==> src/rtl/paddle_input_ctrl.sv <==
// Synchronises, debounces and edge-detects the two paddle buttons and drives a saturating
// paddle position. Define PADDLE_AUTOREPEAT_EN to enable hold-to-repeat stepping.
module paddle_input_ctrl #(
    parameter int unsigned DEBOUNCE_CYCLES = 1000000,
    parameter int unsigned POS_W           = 10,
    parameter int unsigned POS_INIT        = 100,
    parameter int unsigned POS_MIN         = 60,
    parameter int unsigned POS_MAX         = 420,
    parameter int unsigned STEP            = 42,
    parameter int unsigned REPEAT_DELAY    = 30000000,
    parameter int unsigned REPEAT_RATE     = 10000000
) (
    input  logic             clk,
    input  logic             rst,
    input  logic [1:0]       btn,
    output logic [1:0]       btn_db,
    output logic [POS_W-1:0] paddle_pos,
    output logic             move_up,
    output logic             move_dn,
    output logic             at_limit
);

    localparam int unsigned DbW = (DEBOUNCE_CYCLES > 1) ? $clog2(DEBOUNCE_CYCLES) : 1;
    localparam logic [DbW-1:0] DbLast = DbW'(DEBOUNCE_CYCLES - 1);
    localparam logic [POS_W:0] PosMin = (POS_W + 1)'(POS_MIN);
    localparam logic [POS_W:0] PosMax = (POS_W + 1)'(POS_MAX);
    localparam logic [POS_W:0] Step   = (POS_W + 1)'(STEP);

    logic [1:0]       s1_q, s2_q;
    logic [DbW-1:0]   db_cnt_q [2];
    logic [1:0]       btn_db_q, btn_db_dly_q, press_q;
    logic [1:0]       tick;
    logic [POS_W-1:0] pos_q;
    logic             move_up_q, move_dn_q, at_limit_q;

    always_ff @(posedge clk) begin
        if (rst) begin
            s1_q         <= '0;
            s2_q         <= '0;
            btn_db_q     <= '0;
            btn_db_dly_q <= '0;
            press_q      <= '0;
            for (int i = 0; i < 2; i++) begin
                db_cnt_q[i] <= '0;
            end
        end else begin
            s1_q         <= btn;
            s2_q         <= s1_q;
            btn_db_dly_q <= btn_db_q;
            press_q      <= btn_db_q & ~btn_db_dly_q;
            for (int i = 0; i < 2; i++) begin
                // Any return to the current level restarts the stability window.
                if (s2_q[i] != btn_db_q[i]) begin
                    if (db_cnt_q[i] == DbLast) begin
                        btn_db_q[i] <= s2_q[i];
                        db_cnt_q[i] <= '0;
                    end else begin
                        db_cnt_q[i] <= db_cnt_q[i] + DbW'(1);
                    end
                end else begin
                    db_cnt_q[i] <= '0;
                end
            end
        end
    end

`ifdef PADDLE_AUTOREPEAT_EN
    typedef enum logic [1:0] {StIdle, StDelay, StRepeat} rpt_state_e;

    localparam int unsigned RptMax = (REPEAT_DELAY > REPEAT_RATE) ? REPEAT_DELAY : REPEAT_RATE;
    localparam int unsigned RptW   = (RptMax > 1) ? $clog2(RptMax) : 1;
    localparam logic [RptW-1:0] DelayLast = RptW'(REPEAT_DELAY - 1);
    localparam logic [RptW-1:0] RateLast  = RptW'(REPEAT_RATE - 1);

    rpt_state_e      rpt_state_q [2];
    logic [RptW-1:0] rcnt_q      [2];

    always_ff @(posedge clk) begin
        if (rst) begin
            for (int i = 0; i < 2; i++) begin
                rpt_state_q[i] <= StIdle;
                rcnt_q[i]      <= '0;
            end
        end else begin
            for (int i = 0; i < 2; i++) begin
                if (!btn_db_q[i]) begin
                    rpt_state_q[i] <= StIdle;
                    rcnt_q[i]      <= '0;
                end else begin
                    unique case (rpt_state_q[i])
                        StIdle: begin
                            if (press_q[i]) begin
                                rpt_state_q[i] <= StDelay;
                                rcnt_q[i]      <= '0;
                            end
                        end
                        StDelay: begin
                            if (rcnt_q[i] == DelayLast) begin
                                rpt_state_q[i] <= StRepeat;
                                rcnt_q[i]      <= '0;
                            end else begin
                                rcnt_q[i] <= rcnt_q[i] + RptW'(1);
                            end
                        end
                        StRepeat: begin
                            if (rcnt_q[i] == RateLast) begin
                                rcnt_q[i] <= '0;
                            end else begin
                                rcnt_q[i] <= rcnt_q[i] + RptW'(1);
                            end
                        end
                        default: begin
                            rpt_state_q[i] <= StIdle;
                            rcnt_q[i]      <= '0;
                        end
                    endcase
                end
            end
        end
    end

    // A tick is suppressed on the cycle the debounced level drops.
    always_comb begin
        tick = '0;
        for (int i = 0; i < 2; i++) begin
            if (btn_db_q[i]) begin
                unique case (rpt_state_q[i])
                    StDelay:  tick[i] = (rcnt_q[i] == DelayLast);
                    StRepeat: tick[i] = (rcnt_q[i] == RateLast);
                    default:  tick[i] = 1'b0;
                endcase
            end
        end
    end
`else
    logic unused_rpt;
    assign unused_rpt = ^{REPEAT_DELAY, REPEAT_RATE};
    assign tick = '0;
`endif

    logic           up_req, dn_req;
    logic [POS_W:0] pos_ext, up_sum, dn_val, pos_nxt;

    always_comb begin
        up_req  = press_q[1] | tick[1];
        dn_req  = press_q[0] | tick[0];
        pos_ext = {1'b0, pos_q};
        up_sum  = pos_ext + Step;
        dn_val  = (pos_ext > Step) ? (pos_ext - Step) : '0;
        pos_nxt = pos_ext;
        if (up_req && !dn_req) begin
            pos_nxt = (up_sum > PosMax) ? PosMax : up_sum;
        end else if (dn_req && !up_req) begin
            pos_nxt = (dn_val < PosMin) ? PosMin : dn_val;
        end
    end

    always_ff @(posedge clk) begin
        if (rst) begin
            pos_q      <= POS_W'(POS_INIT);
            move_up_q  <= 1'b0;
            move_dn_q  <= 1'b0;
            at_limit_q <= (POS_INIT == POS_MIN) || (POS_INIT == POS_MAX);
        end else begin
            pos_q      <= pos_nxt[POS_W-1:0];
            move_up_q  <= up_req && !dn_req && (pos_nxt != pos_ext);
            move_dn_q  <= dn_req && !up_req && (pos_nxt != pos_ext);
            at_limit_q <= (pos_nxt == PosMin) || (pos_nxt == PosMax);
        end
    end

    assign btn_db     = btn_db_q;
    assign paddle_pos = pos_q;
    assign move_up    = move_up_q;
    assign move_dn    = move_dn_q;
    assign at_limit   = at_limit_q;

endmodule

==> config.mk <==
export PLATFORM = ihp-sg13g2
export DESIGN_NAME = paddle_input_ctrl
export DESIGN_NICKNAME = d
export VERILOG_FILES = /design/src/rtl/paddle_input_ctrl.sv
export SDC_FILE = /design/constraint.sdc
export NUM_CORES = 1
export LEC_CHECK = 0
export BUFFER_PORTS_ARGS = -buffer_cell sg13g2_buf_2
export CORE_ASPECT_RATIO = 1.1
export CORE_UTILIZATION = 50
export DETAILED_ROUTE_END_ITERATION = 8
export PLACE_DENSITY = 0.67
export SLEW_MARGIN = 10
export SYNTH_ARGS = -nofsm -noshare
export SYNTH_HDL_FRONTEND = slang
export SYNTH_SLANG_ARGS = --single-unit
export TNS_END_PERCENT = 50
==> constraint.sdc <==
create_clock -name clk -period 1.9 [get_ports clk]
set_clock_uncertainty 0.1 [all_clocks]
set_input_delay 0.38 -clock clk [delete_from_list [all_inputs] [get_ports clk]]
set_output_delay 0.38 -clock clk [all_outputs]
set_load 0.02 [all_outputs]
# Yosys cells after proc, flatten, opt, wreduce, memory -nomap -nowiden
# Memory sizes are Yosys's and may differ from the RTL's.
# Index checks and enable logic that the tools add are counted.
dict set report word_totals {
  reg_bits 23
  mem_bits_rw 40
  inputBits 4
  output_inout_bits 15
  wordCells 77
  mem_count 1
}
dict set report classes {
  n_addsub 4
  magnitude_cmp 3
  eq_ne 7
  muxes 35
  bitwise 8
  n_reduce_logical 9
}
# memory words width rd rd_clocked_by_memory_dff wr line
set memory_table {}
lappend memory_table {db_cnt_q 2 20 2 0 2 30} ;# logic [DbW-1:0] db_cnt_q [2];
# cell count
set op_table {}
lappend op_table {{2-to-1 mux 20 bit} 6}
lappend op_table {{2-to-1 mux 11 bit} 5}
lappend op_table {{adder 20 x 1 -> 20 bit (second input constant)} 2}
lappend op_table {{equality test 20 bit (second input constant)} 2}
lappend op_table {{2-to-1 mux 1 bit} 24}
lappend op_table {{adder 10 x 6 -> 11 bit (second input constant)} 1}
lappend op_table {{equality test 11 x 6 -> 1 bit (second input constant)} 1}
lappend op_table {{equality test 11 x 9 -> 1 bit (second input constant)} 1}
lappend op_table {{> comparator 11 x 9 -> 1 bit (second input constant)} 1}
lappend op_table {{< comparator 11 x 6 -> 1 bit (second input constant)} 1}
lappend op_table {{inequality test 11 x 10 -> 1 bit} 1}
lappend op_table {{subtractor 10 x 6 -> 11 bit (second input constant)} 1}
lappend op_table {{> comparator 10 x 6 -> 1 bit (second input constant)} 1}
lappend op_table {{bitwise OR 1 bit} 6}
lappend op_table {{logical AND 1 bit} 4}
lappend op_table {{AND reduction 2 bit} 2}
lappend op_table {{AND 2 bit} 1}
lappend op_table {{zero test 1 bit} 2}
lappend op_table {{inequality test 1 bit} 2}
lappend op_table {{inverter 2 bit} 1}
lappend op_table {{logical OR 1 bit} 1}

# Depth between registers and ports, before layout
# Gate-level depths: netlist (run 1).
# An unclocked memory read counts as a cell.
dict set report logic_depth {
  word_depth 9
  ltp_mapped 8
  mapped_depth_nobuf 7
}

# Worst setup path before layout (run 1)
# OpenSTA, ideal clock, no wires.
dict set report synth_timing {
  path_type {register -> register}
  startpoint {reg pos_q[6], in the netlist paddle_pos[6]}
  endpoint {reg at_limit_q, in the netlist at_limit}
  setup_ps 139
  t_arrival_ps 1255
  slack_ps 406
  path_stages_with_launch 9
  synth_period_minus_slack_ps 1494
  path_cell_list {dfrbpq_1 > buf_16 > nor4_2 > nand2_2 > a221oi_1 > or3_1 > nand3_1 > or4_1 > a221oi_1}
}
dict set report synth_between {
  elab_chain_cells 8
  word_cells_on_any_way 13
  cone_classes {add/sub (2); order compare (3); eq/ne (2); mux (5); reduce/logical (1)}
}
# element line
set synth_rtl {}
lappend synth_rtl {{start, declared} 33} ;# logic [POS_W-1:0] pos_q;
lappend synth_rtl {{start signal, assigned} 160} ;# pos_q <= POS_W'(POS_INIT);
lappend synth_rtl {{start signal, assigned} 165} ;# pos_q <= pos_nxt[POS_W-1:0];
lappend synth_rtl {{subtractor 10 x 6 -> 11 bit / > comparator 10 x 6 -> 1 bit (equally long branches)} 149} ;# dn_val = (pos_ext > Step) ? (pos_ext - Step) : '0;
lappend synth_rtl {{2-to-1 mux 11 bit} 149}
lappend synth_rtl {{< comparator 11 x 6 -> 1 bit} 154} ;# pos_nxt = (dn_val < PosMin) ? PosMin : dn_val;
lappend synth_rtl {{2-to-1 mux 11 bit} 154}
lappend synth_rtl {{2-to-1 mux 11 bit} 153} ;# end else if (dn_req && !up_req) begin
lappend synth_rtl {{2-to-1 mux 11 bit (*)} 151} ;# if (up_req && !dn_req) begin
lappend synth_rtl {{equality test 11 x 6 -> 1 bit / equality test 11 x 9 -> 1 bit (equally long branches)} 168} ;# at_limit_q <= (pos_nxt == PosMin) || (pos_nxt == PosMax);
lappend synth_rtl {{logical OR 1 bit (*)} 168}
lappend synth_rtl {{end signal, assigned} 163} ;# at_limit_q <= (POS_INIT == POS_MIN) || (POS_INIT == POS_MAX);
lappend synth_rtl {{end signal, assigned} 168}
lappend synth_rtl {{end, declared} 34} ;# logic move_up_q, move_dn_q, at_limit_q;
# Every way passes the cells marked *; elsewhere a longest branch is shown, timed or not.
# A chain may end at the register's enable or synchronous reset.

# Worst setup path in the final report (run 1)
dict set report layout_timing {
  startpoint {reg pos_q[5], in the netlist paddle_pos[5]}
  endpoint {reg at_limit_q, in the netlist at_limit}
}
# The elaborated chain is that of the path after synthesis.

==> impl_metrics.py, run 1 <==
metrics = {
    "outcome": {
        "status": "complete, but fails checks",
        "violations": "fanout limit",
    },
    "logic_synthesis": {
        "synth_cells": 397,
        "syn_area_per_cell_um2": 16.18,
        "ys_types": 38,
        "yosysWarnings": 1,
        "synth_area_um2": 6425,
        "ys_seq_area_share_pct": 48.04,
        "synth-seq-cells": 63,
    },
    "clock_network": {
        "cts_tree": "built",
        "worstSkewPairLatency_ns": 0.33,
        "cts_hold_buffers": 0,
        "cts_resized": 0,
        "clock_path_buffers": 2,
        "clk_root_buffer_cell": "buf_4",
        "clock-sinks": 63,
        "clk_pin_slew_ns": 0.03,
        "cts-buffers-inserted": 17,
        "cts_setup_buffers": 0,
        "ctsHtreeMaxLevel": 4,
    },
    "placement": {
        "dp_slack_ns": 0.1869,
        "place.port_buffers": 18,
        "hpwl_um": 7799,
        "gp_congestion": 0.5327,
    },
    "die": {
        "rows": 31,
        "initial_core_util_pct": 50.99,
        "core_um2": 12600,
        "nWellTaps": 0,
        "die_w_um": 143.1,
        "die-area_um2": 22020,
        "die_h_um": 153.9,
        "ios": 19,
    },
    "finish": {
        "area_delta_synth_final_pct": 14.54,
        "fillCellCount": 685,
        "drive_above_1_share_pct": 8.652,
        "antenna_cells": 0,
        "fin_nets": 502,
    },
    "sta": {
        "drv_fanout": 1,
        "fin_ws_ns": 0.1719,
        "setup_viol": 0,
        "grt_setup_unrepaired": "no",
        "finalHoldViolations": 0,
        "tightest_slew_ns": 0.2950,
        "max_freq_mhz": 578.7,
        "fin_crit_ns": 1.728,
        "slew_headroom_pct": 88.24,
        "min_period_over_period_pct": 90.95,
        "tns_ns": 0,
        "maxSlewViolCount": 0,
    },
    "route": {
        "drtPass1Iterations": 4,
        "drcViolationCount": 0,
        "drtIter0Drc": 231,
        "via_count": 2907,
        "drt-total-wl_um": 10050,
        "wl_per_cell_um": 20.23,
        "vias_per_cell": 5.849,
        "antenna_left": 0,
    },
    "power": {
        "power_density_nw_per_um2": 381.3,
        "ir_drop_v": 0.003539,
        "p_leak_nw": 356.7,
    },
    "worst_setup_path": {
        "crit_type": "register to register",
        "cp-end-kind": "register",
        "start_kind": "register",
        "worst_ep_arrival_time_ns": 1.81,
        "crit_required_ns": 1.98,
        "worstPathMaxFanout": 8,
    },
    "min_path": {
        "hold_class": "primary input to register",
    },
    "global_routing": {
        "grt_pass1_vias": 2831,
        "grt_use_metal2_pct": 18.59,
        "busiest_layer": "Metal2",
        "grtUsagemetal4_pct": 0.1638,
        "antenna_found_initial": 0,
        "grt_max_degree": 17,
        "grt_pass1_wl_um": 16920,
        "grt.overflow.total": 0,
        "groute.layer.metal3.usage_pct": 8.982,
        "grt_usage_pct": 6.687,
    },
    "run": {
        "maxCapViolCount": 0,
    },
}
cells in the final DEF (no fill, tap or decap), types with 16 or more instances in the layout:
cell type,count
o21ai_1,16
buf_2,18
tiehi,63
nor2_1,63
dfrbpq_1,63
buf_8,16
inv_1,18
xnor2_1,32
nand2_1,24
nand3_1,16
a21oi_1,21
buf_1,20
critical path, stage by stage (launching register included):
cell and delay [ns]:
dfrbpq_1 0.24, buf_1 0.18, nand4_1 0.15, o21ai_1 0.17, and3_1 0.25, a221oi_1 0.13
or4_1 0.24, a221oi_1 0.12
cell usage after synthesis (all sizes together):
library cell | instances | share of area (%)
nand2b | 10 | 1.5
xnor2 | 32 | 7.2
nor4 | 10 | 1.9
a221oi | 7 | 1.6
nor3 | 13 | 1.9
nand2 | 25 | 2.9
xor2 | 11 | 2.5
and4 | 6 | 1.4
nand4 | 11 | 1.9
a21oi | 22 | 3.2
and2 | 11 | 1.6
a22oi | 3 | 0.51
or2 | 9 | 1.3
inv | 18 | 1.6
nand3b | 1 | 0.20
or3 | 3 | 0.59
or4 | 1 | 0.23
a21o | 6 | 1.2
nor2b | 11 | 1.6
mux2 | 3 | 0.85
nand3 | 16 | 2.3
nor2 | 64 | 7.3
buf | 18 | 3.4
and3 | 6 | 1.2
o21ai | 16 | 2.3
tiehi | 1 | 0.11
dfrbpq | 63 | 48
power by group:
| group | switching, W | internal (W) |
|---|---|---|
| combinational | 0.0000235 | 0.00000685 |
| sequential | 0.00000169 | 0.00179 |
| clock | 0.000350 | 0.000634 |
| total | 0.000375 | 0.00243 |
per-stage QoR:
step                total power, W  hold WS, ns  std cells  utilization [%]  cell area (µm²)
global placement          0.001838       0.1188        479            55.26             6962
detailed placement        0.001838       0.1200        479            55.26             6962
floorplan                 0.001832       0.1144        459                -             6875
finish                    0.002806       0.1047        497            58.41             7359
global route              0.002898      0.08167        497            58.41             7359
CTS                       0.002830      0.08987        497            58.41             7359
worst paths after layout:
path | slack, ns | endpoint | depth (start not counted) | startpoint
min | 0.10 | s1_q[0] | 2 | btn[0]
max | 0.17 | at_limit | 7 | paddle_pos[5]
max reg2reg | 0.17 | at_limit | 7 | paddle_pos[5]
min reg2reg | 0.13 | press_q[1] | 1 | btn_db_dly_q[1]
registers in the layout (all words and copies together) (netlist names), 2 cells and up:
register	cells
press_q	2
s1_q	2
paddle_pos	10
btn_db	2
btn_db_dly_q	2
s2_q	2
db_cnt_q	40
area by class of cell:
| cell class | instances | area, µm² | share of cell area, % |
|---|---|---|---|
| Clock buffer | 17 | 391.9 | 5.325 |
| Timing Repair Buffer | 38 | 308.4 | 4.191 |
| Multi-Input combinational cell | 297 | 3010 | 40.90 |
| Sequential cell | 63 | 3086 | 41.94 |
| Tie cell | 63 | 457.2 | 6.213 |
| Clock inverter | 1 | 5.443 | 0.07396 |
| Inverter | 18 | 99.79 | 1.356 |
per-layer routing:
layer	share of wire, %	up-vias	routed length, µm
Metal5	0	-	0
Metal4	6.8	0	685
Metal3	38	109	3817
Metal2	55	1261	5549
Metal1	-	1537	-
cell families (layout without fill, tap and decap cells):
| group | Yosys count | after routing | synth area share, % |
|---|---|---|---|
| DFF | 63 | 63 | 48.04 |
| xor gates and xnor gates | 43 | 43 | 9.715 |
| muxes | 3 | 3 | 0.8472 |
| and+or+nand+nor | 197 | 197 | 27.56 |
| other | 1 | 63 | 0.1130 |
| AOI/OAI and AO/OA | 54 | 54 | 8.725 |
| buffers and inverters | 36 | 74 | 4.999 |
(Power assumes the default switching activity.)
==> run 2, diff against run 1 <==
==> constraint.sdc (replaced) <==
create_clock -name clk -period 2 [get_ports clk]
set_clock_uncertainty 0.1 [all_clocks]
set_input_delay 0.4 -clock clk [delete_from_list [all_inputs] [get_ports clk]]
set_output_delay 0.4 -clock clk [all_outputs]
set_load 0.02 [all_outputs]
==> impl_metrics.py, run 2 (same netlist as run 1, synthesis figures left out) <==
metrics = {
    "sta": {
        "drv_fanout": 1,
        "grt_setup_unrepaired": "no",
        "setup_viol": 0,
        "min_period_over_period_pct": 87.21,
        "fin_crit_ns": 1.744,
        "tightest_slew_ns": 0.3558,
        "slew_headroom_pct": 85.81,
        "max_freq_mhz": 573.3,
        "finalHoldViolations": 0,
        "fin_ws_ns": 0.2559,
        "hold_slack_ns": 0.1250,
        "maxSlewViolCount": 0,
        "tns_ns": 0,
    },
    "clock_network": {
        "clk_pin_slew_ns": 0.03,
        "cts-buffers-inserted": 17,
        "cts_resized": 0,
        "clk_root_buffer_cell": "buf_4",
        "cts_tree": "built",
        "ctsHtreeMaxLevel": 4,
        "clock-sinks": 63,
        "worstSkewPairLatency_ns": 0.33,
        "cts_hold_buffers": 0,
        "clock_path_buffers": 2,
        "cts_setup_buffers": 0,
    },
    "route": {
        "drcViolationCount": 0,
        "drt-total-wl_um": 10380,
        "metal3WireLength_um": 3926,
        "wl_metal2_um": 5845,
        "antenna_left": 0,
        "drtPass1Iterations": 4,
        "via_count": 2908,
        "vias_per_cell": 5.839,
        "drtIter0Drc": 198,
        "wl_metal4_um": 604,
        "wl_per_cell_um": 20.83,
    },
    "die": {
        "die_w_um": 143.1,
        "die-area_um2": 22020,
        "nWellTaps": 0,
        "initial_core_util_pct": 50.99,
        "die_h_um": 153.9,
        "ios": 19,
        "core_um2": 12600,
        "rows": 31,
    },
    "finish": {
        "top_register": "db_cnt_q",
        "fillCellCount": 716,
        "final_cell_mix": "nor2_1, dfrbpq_1, tiehi",
        "largest_reg_flops": 40,
        "drive_above_1_share_pct": 8.635,
        "fin_nets": 503,
        "multiInputGateArea_um2": 3010,
        "seqCellArea_um2": 3086,
        "finish.utilization_pct": 58.47,
        "area_delta_synth_final_pct": 14.66,
        "antenna_cells": 0,
        "final_cells": 498,
    },
    "placement": {
        "hpwl_um": 8075,
        "gp_congestion": 0.5255,
        "placed_cells": 480,
        "dp_slack_ns": 0.3182,
        "place.port_buffers": 18,
    },
    "run": {
        "maxCapViolCount": 0,
    },
    "power": {
        "p_leak_nw": 350.0,
        "p_sw_w": 0.0003611,
        "power_density_nw_per_um2": 362.6,
        "seq_power_share_pct": 63.7,
        "p_int_w": 0.002309,
        "ir_drop_v": 0.002537,
        "swShare_pct": 13.52,
        "clkPwrFrac_pct": 35.2,
        "pwr-share-comb_pct": 1.1,
    },
    "worst_setup_path": {
        "crit_type": "register to register",
        "worstPathMaxFanout": 8,
        "worst_ep_arrival_time_ns": 1.83,
        "start_kind": "register",
        "cp-end-kind": "register",
        "crit_required_ns": 2.08,
    },
    "min_path": {
        "hold_class": "register to register",
    },
    "global_routing": {
        "antenna_found_initial": 0,
        "grt_usage_pct": 6.933,
        "grt_pass1_vias": 2943,
        "grt_max_degree": 17,
        "grt_pass1_wl_um": 17550,
        "grt.overflow.total": 0,
    },
    "outcome": {
        "violations": "fanout limit",
        "status": "complete, but fails checks",
    },
}
## run 2: cell types whose count changed in the layout (fill, tap and decap cells not counted), sizes merged
cell / delta
buf: +1
## run 2: worst max-delay path: stages (launching register included)
cell and delay [ns]:
dfrbpq_1 0.27, nand2b_1 0.16, a221oi_1 0.28, nand4_1 0.26, a21o_1 0.15, a21o_1 0.12, nand3b_1 0.15, a221oi_1 0.11
## run 2: stage by stage
stage,area [µm²],power [W]
after floorplan,6875,0.001740
after global placement,6969,0.001746
after detailed placement,6969,0.001746
after CTS,7366,0.002692
after global routing,7366,0.002755
final,7366,0.002671
## run 2: metal layers
| layer | global-route usage (%) | share of wire (%) | vias up |
|---|---|---|---|
| Metal5 | 0 | 0 | - |
| Metal4 | 0.4095 | 5.8 | 0 |
| Metal3 | 9.359 | 38 | 100 |
| Metal2 | 18.98 | 56 | 1268 |
| Metal1 | - | - | 1540 |
## run 2: layout make-up
type	count	share of cell area, %
Clock buffer	17	5.320
Clock inverter	1	0.07389
Inverter	18	1.355
Multi-Input combinational cell	297	40.86
Sequential cell	63	41.90
Tie cell	63	6.207
Timing Repair Buffer	39	4.286
## run 2: power groups by stage
| stage | sequential [W] | clock, W | combinational, W |
|---|---|---|---|
| after floorplan | 0.00172 | 0 | 0.0000221 |
| after global placement | 0.00172 | 0 | 0.0000273 |
| after detailed placement | 0.00172 | 0 | 0.0000275 |
| after CTS | 0.00170 | 0.000962 | 0.0000275 |
| after global routing | 0.00170 | 0.00102 | 0.0000342 |
| final | 0.00170 | 0.000939 | 0.0000293 |
## run 2: worst paths after layout
path | startpoint | end | slack [ns] | cells after the start
setup / recovery | press_q[0] | at_limit | 0.26 | 7
hold / removal | btn_db_dly_q[1] | press_q[1] | 0.13 | 1
setup reg to reg | press_q[0] | at_limit | 0.26 | 7
hold reg to reg | btn_db_dly_q[1] | press_q[1] | 0.13 | 1
==> run 3, diff against run 2 <==
--- a/config.mk
+++ b/config.mk
@@ -9,7 +9,7 @@
 export CORE_ASPECT_RATIO = 1.1
 export CORE_UTILIZATION = 50
 export DETAILED_ROUTE_END_ITERATION = 8
-export PLACE_DENSITY = 0.67
+export PLACE_DENSITY = 0.7
 export SLEW_MARGIN = 10
 export SYNTH_ARGS = -nofsm -noshare
 export SYNTH_HDL_FRONTEND = slang
==> constraint.sdc (replaced) <==
create_clock -name clk -period 1.5 [get_ports clk]
set_clock_uncertainty 0.1 [all_clocks]
set_input_delay 0.3 -clock clk [delete_from_list [all_inputs] [get_ports clk]]
set_output_delay 0.3 -clock clk [all_outputs]
set_load 0.02 [all_outputs]
==> impl_metrics.py, run 3 (same netlist as run 1, synthesis figures left out) <==
metrics = {
    "power": {
        "fin_total_pwr_w": 0.003557,
        "p_int_w": 0.003082,
        "pwr-share-comb_pct": 1.2,
        "seq_power_share_pct": 63.8,
        "swShare_pct": 13.35,
        "p_leak_nw": 327.4,
        "clkPwrFrac_pct": 35.0,
        "p_sw_w": 0.0004748,
        "power_density_nw_per_um2": 450.5,
        "ir_drop_v": 0.006880,
    },
    "clock_network": {
        "clock-sinks": 63,
        "ctsHtreeMaxLevel": 4,
        "worstSkewPairLatency_ns": 0.32,
        "clock_path_buffers": 2,
        "cts_hold_buffers": 0,
        "clk_pin_slew_ns": 0.03,
        "cts_tree": "built",
        "clk_root_buffer_cell": "buf_4",
        "cts-buffers-inserted": 17,
    },
    "route": {
        "via_count": 3097,
        "wl_metal2_um": 6234,
        "antenna_left": 0,
        "wl_per_cell_um": 19.95,
        "drt-total-wl_um": 10920,
        "metal3WireLength_um": 4278,
        "vias_per_cell": 5.662,
        "drtIter0Drc": 232,
        "drtPass1Iterations": 4,
        "drcViolationCount": 0,
        "wl_metal4_um": 403,
    },
    "global_routing": {
        "grt_pass1_wl_um": 17850,
        "grt_pass1_vias": 3075,
        "groute.layer.metal3.usage_pct": 10.13,
        "grt.overflow.total": 0,
        "grt_usage_pct": 7.002,
        "grtUsagemetal4_pct": 0,
        "grt_use_metal2_pct": 18.73,
        "grt_max_degree": 17,
        "busiest_layer": "Metal2",
        "antenna_found_initial": 0,
    },
    "sta": {
        "fin_crit_ns": 1.527,
        "fin_ws_ns": -0.02742,
        "maxSlewViolCount": 0,
        "tightest_slew_ns": 0.2441,
        "grt_setup_unrepaired": "yes",
        "max_freq_mhz": 654.7,
        "finalHoldViolations": 0,
        "slew_headroom_pct": 90.26,
        "min_period_over_period_pct": 101.8,
        "drv_fanout": 1,
        "setup_viol": 1,
    },
    "worst_setup_path": {
        "cp_slowest_cell": "dfrbpq_2",
        "reg2reg_to": "at_limit",
        "crit_type": "register to register",
        "worst_ep_arrival_time_ns": 1.60,
        "ff2ff_path_depth": 8,
        "r2r-start": "paddle_pos[6]",
        "crit_chain": "nor4_2, buf_2, nand2_2, nand2b_2, nand4_1, nand3_1, or4_1, a221oi_1",
        "start_kind": "register",
        "worstPathMaxFanout": 7,
        "crit_required_ns": 1.57,
        "cp-end-kind": "register",
        "reg2reg_slack_ns": -0.03,
        "max_stage_delay_ns": 0.22,
    },
    "outcome": {
        "violations": "fanout limit, setup timing",
        "status": "complete, but fails checks",
    },
    "finish": {
        "final_cell_mix": "nor2_1, tiehi, dfrbpq_1",
        "top_register": "db_cnt_q",
        "fin_nets": 552,
        "largest_reg_flops": 40,
        "area_delta_synth_final_pct": 22.90,
        "drive_above_1_share_pct": 14.63,
        "antenna_cells": 0,
        "final_cells": 547,
    },
    "placement": {
        "hpwl_um": 8391,
        "placed_cells": 522,
        "gp_congestion": 0.4814,
        "place.port_buffers": 18,
    },
    "die": {
        "nWellTaps": 0,
        "core_um2": 12600,
        "initial_core_util_pct": 50.99,
        "ios": 19,
        "die-area_um2": 22020,
        "die_w_um": 143.1,
        "die_h_um": 153.9,
        "rows": 31,
    },
    "min_path": {
        "holdPathStages": 2,
        "hold_start": "btn[0]",
        "min_to": "s1_q[0]",
        "hold_class": "primary input to register",
    },
    "run": {
        "maxCapViolCount": 0,
    },
}
-- run 3: power by group through the flow --
stage / logic (W) / clock network [W] / registers [W]
3_5_place_dp: 0.0000402 / 0 / 0.00229
3_3_place_gp: 0.0000392 / 0 / 0.00229
2_1_floorplan: 0.0000295 / 0 / 0.00229
5_1_grt: 0.0000503 / 0.00135 / 0.00227
6_report: 0.0000428 / 0.00124 / 0.00227
4_1_cts: 0.0000403 / 0.00128 / 0.00227
-- run 3: cell type report --
class,instances,area [µm²]
clock buffer,17,391.9
tie,63,457.2
multi-input combinational,297,3061
inverter,18,101.6
clock inverter,1,5.443
fill,679,4703
timing repair buffer,88,778.4
sequential,63,3101
-- run 3: worst max-delay path by stage --
stage / start / endpoint / slack, ns / cells after the start
6_report: paddle_pos[6] / at_limit / -0.03 / 8
5_1_grt: paddle_pos[8] / at_limit / -0.12 / 8
4_1_cts: paddle_pos[2] / at_limit / 0.003 / 7
3_5_place_dp: paddle_pos[6] / at_limit / -0.06 / 7
3_3_place_gp: paddle_pos[3] / at_limit / 0.006 / 8
2_1_floorplan: paddle_pos[6] / at_limit / 0.006 / 8
-- run 3: metal layers --
layer | up-vias | part of all wire (%)
Metal5 | - | 0
Metal4 | 0 | 3.7
Metal3 | 90 | 39
Metal2 | 1368 | 57
Metal1 | 1639 | -
-- run 3: timing repair --
action / CTS / global route
pin swaps: 7 / 18
setup endpoints to repair: 1 / 22
setup buffers: 3 / 4
resized for setup: 14 / 14
-- run 3: metrics by stage --
| stage | TNS, ns | hold WS [ns] | area [µm²] | utilization (%) | worst slack, ns |
|---|---|---|---|---|---|
| after floorplan | 0 | 0.1144 | 6875 | - | 0.006163 |
| after global placement | 0 | 0.1197 | 7332 | 58.19 | 0.006485 |
| after detailed placement | -0.05779 | 0.1226 | 7332 | 58.19 | -0.05779 |
| after CTS | 0 | 0.01227 | 7793 | 61.85 | 0.002604 |
| after global routing | -0.1642 | 0.0008007 | 7896 | 62.67 | -0.1182 |
| final | -0.02742 | 0.02974 | 7896 | 62.67 | -0.02742 |
-- run 3: critical path, delay by kind of cell, from the launching register on --
family | cells | cell delay, ns
and+or+nand+nor | 6 | 0.80
buffers and inverters | 1 | 0.12
DFF | 1 | 0.22
AOI/OAI and AO/OA | 1 | 0.14
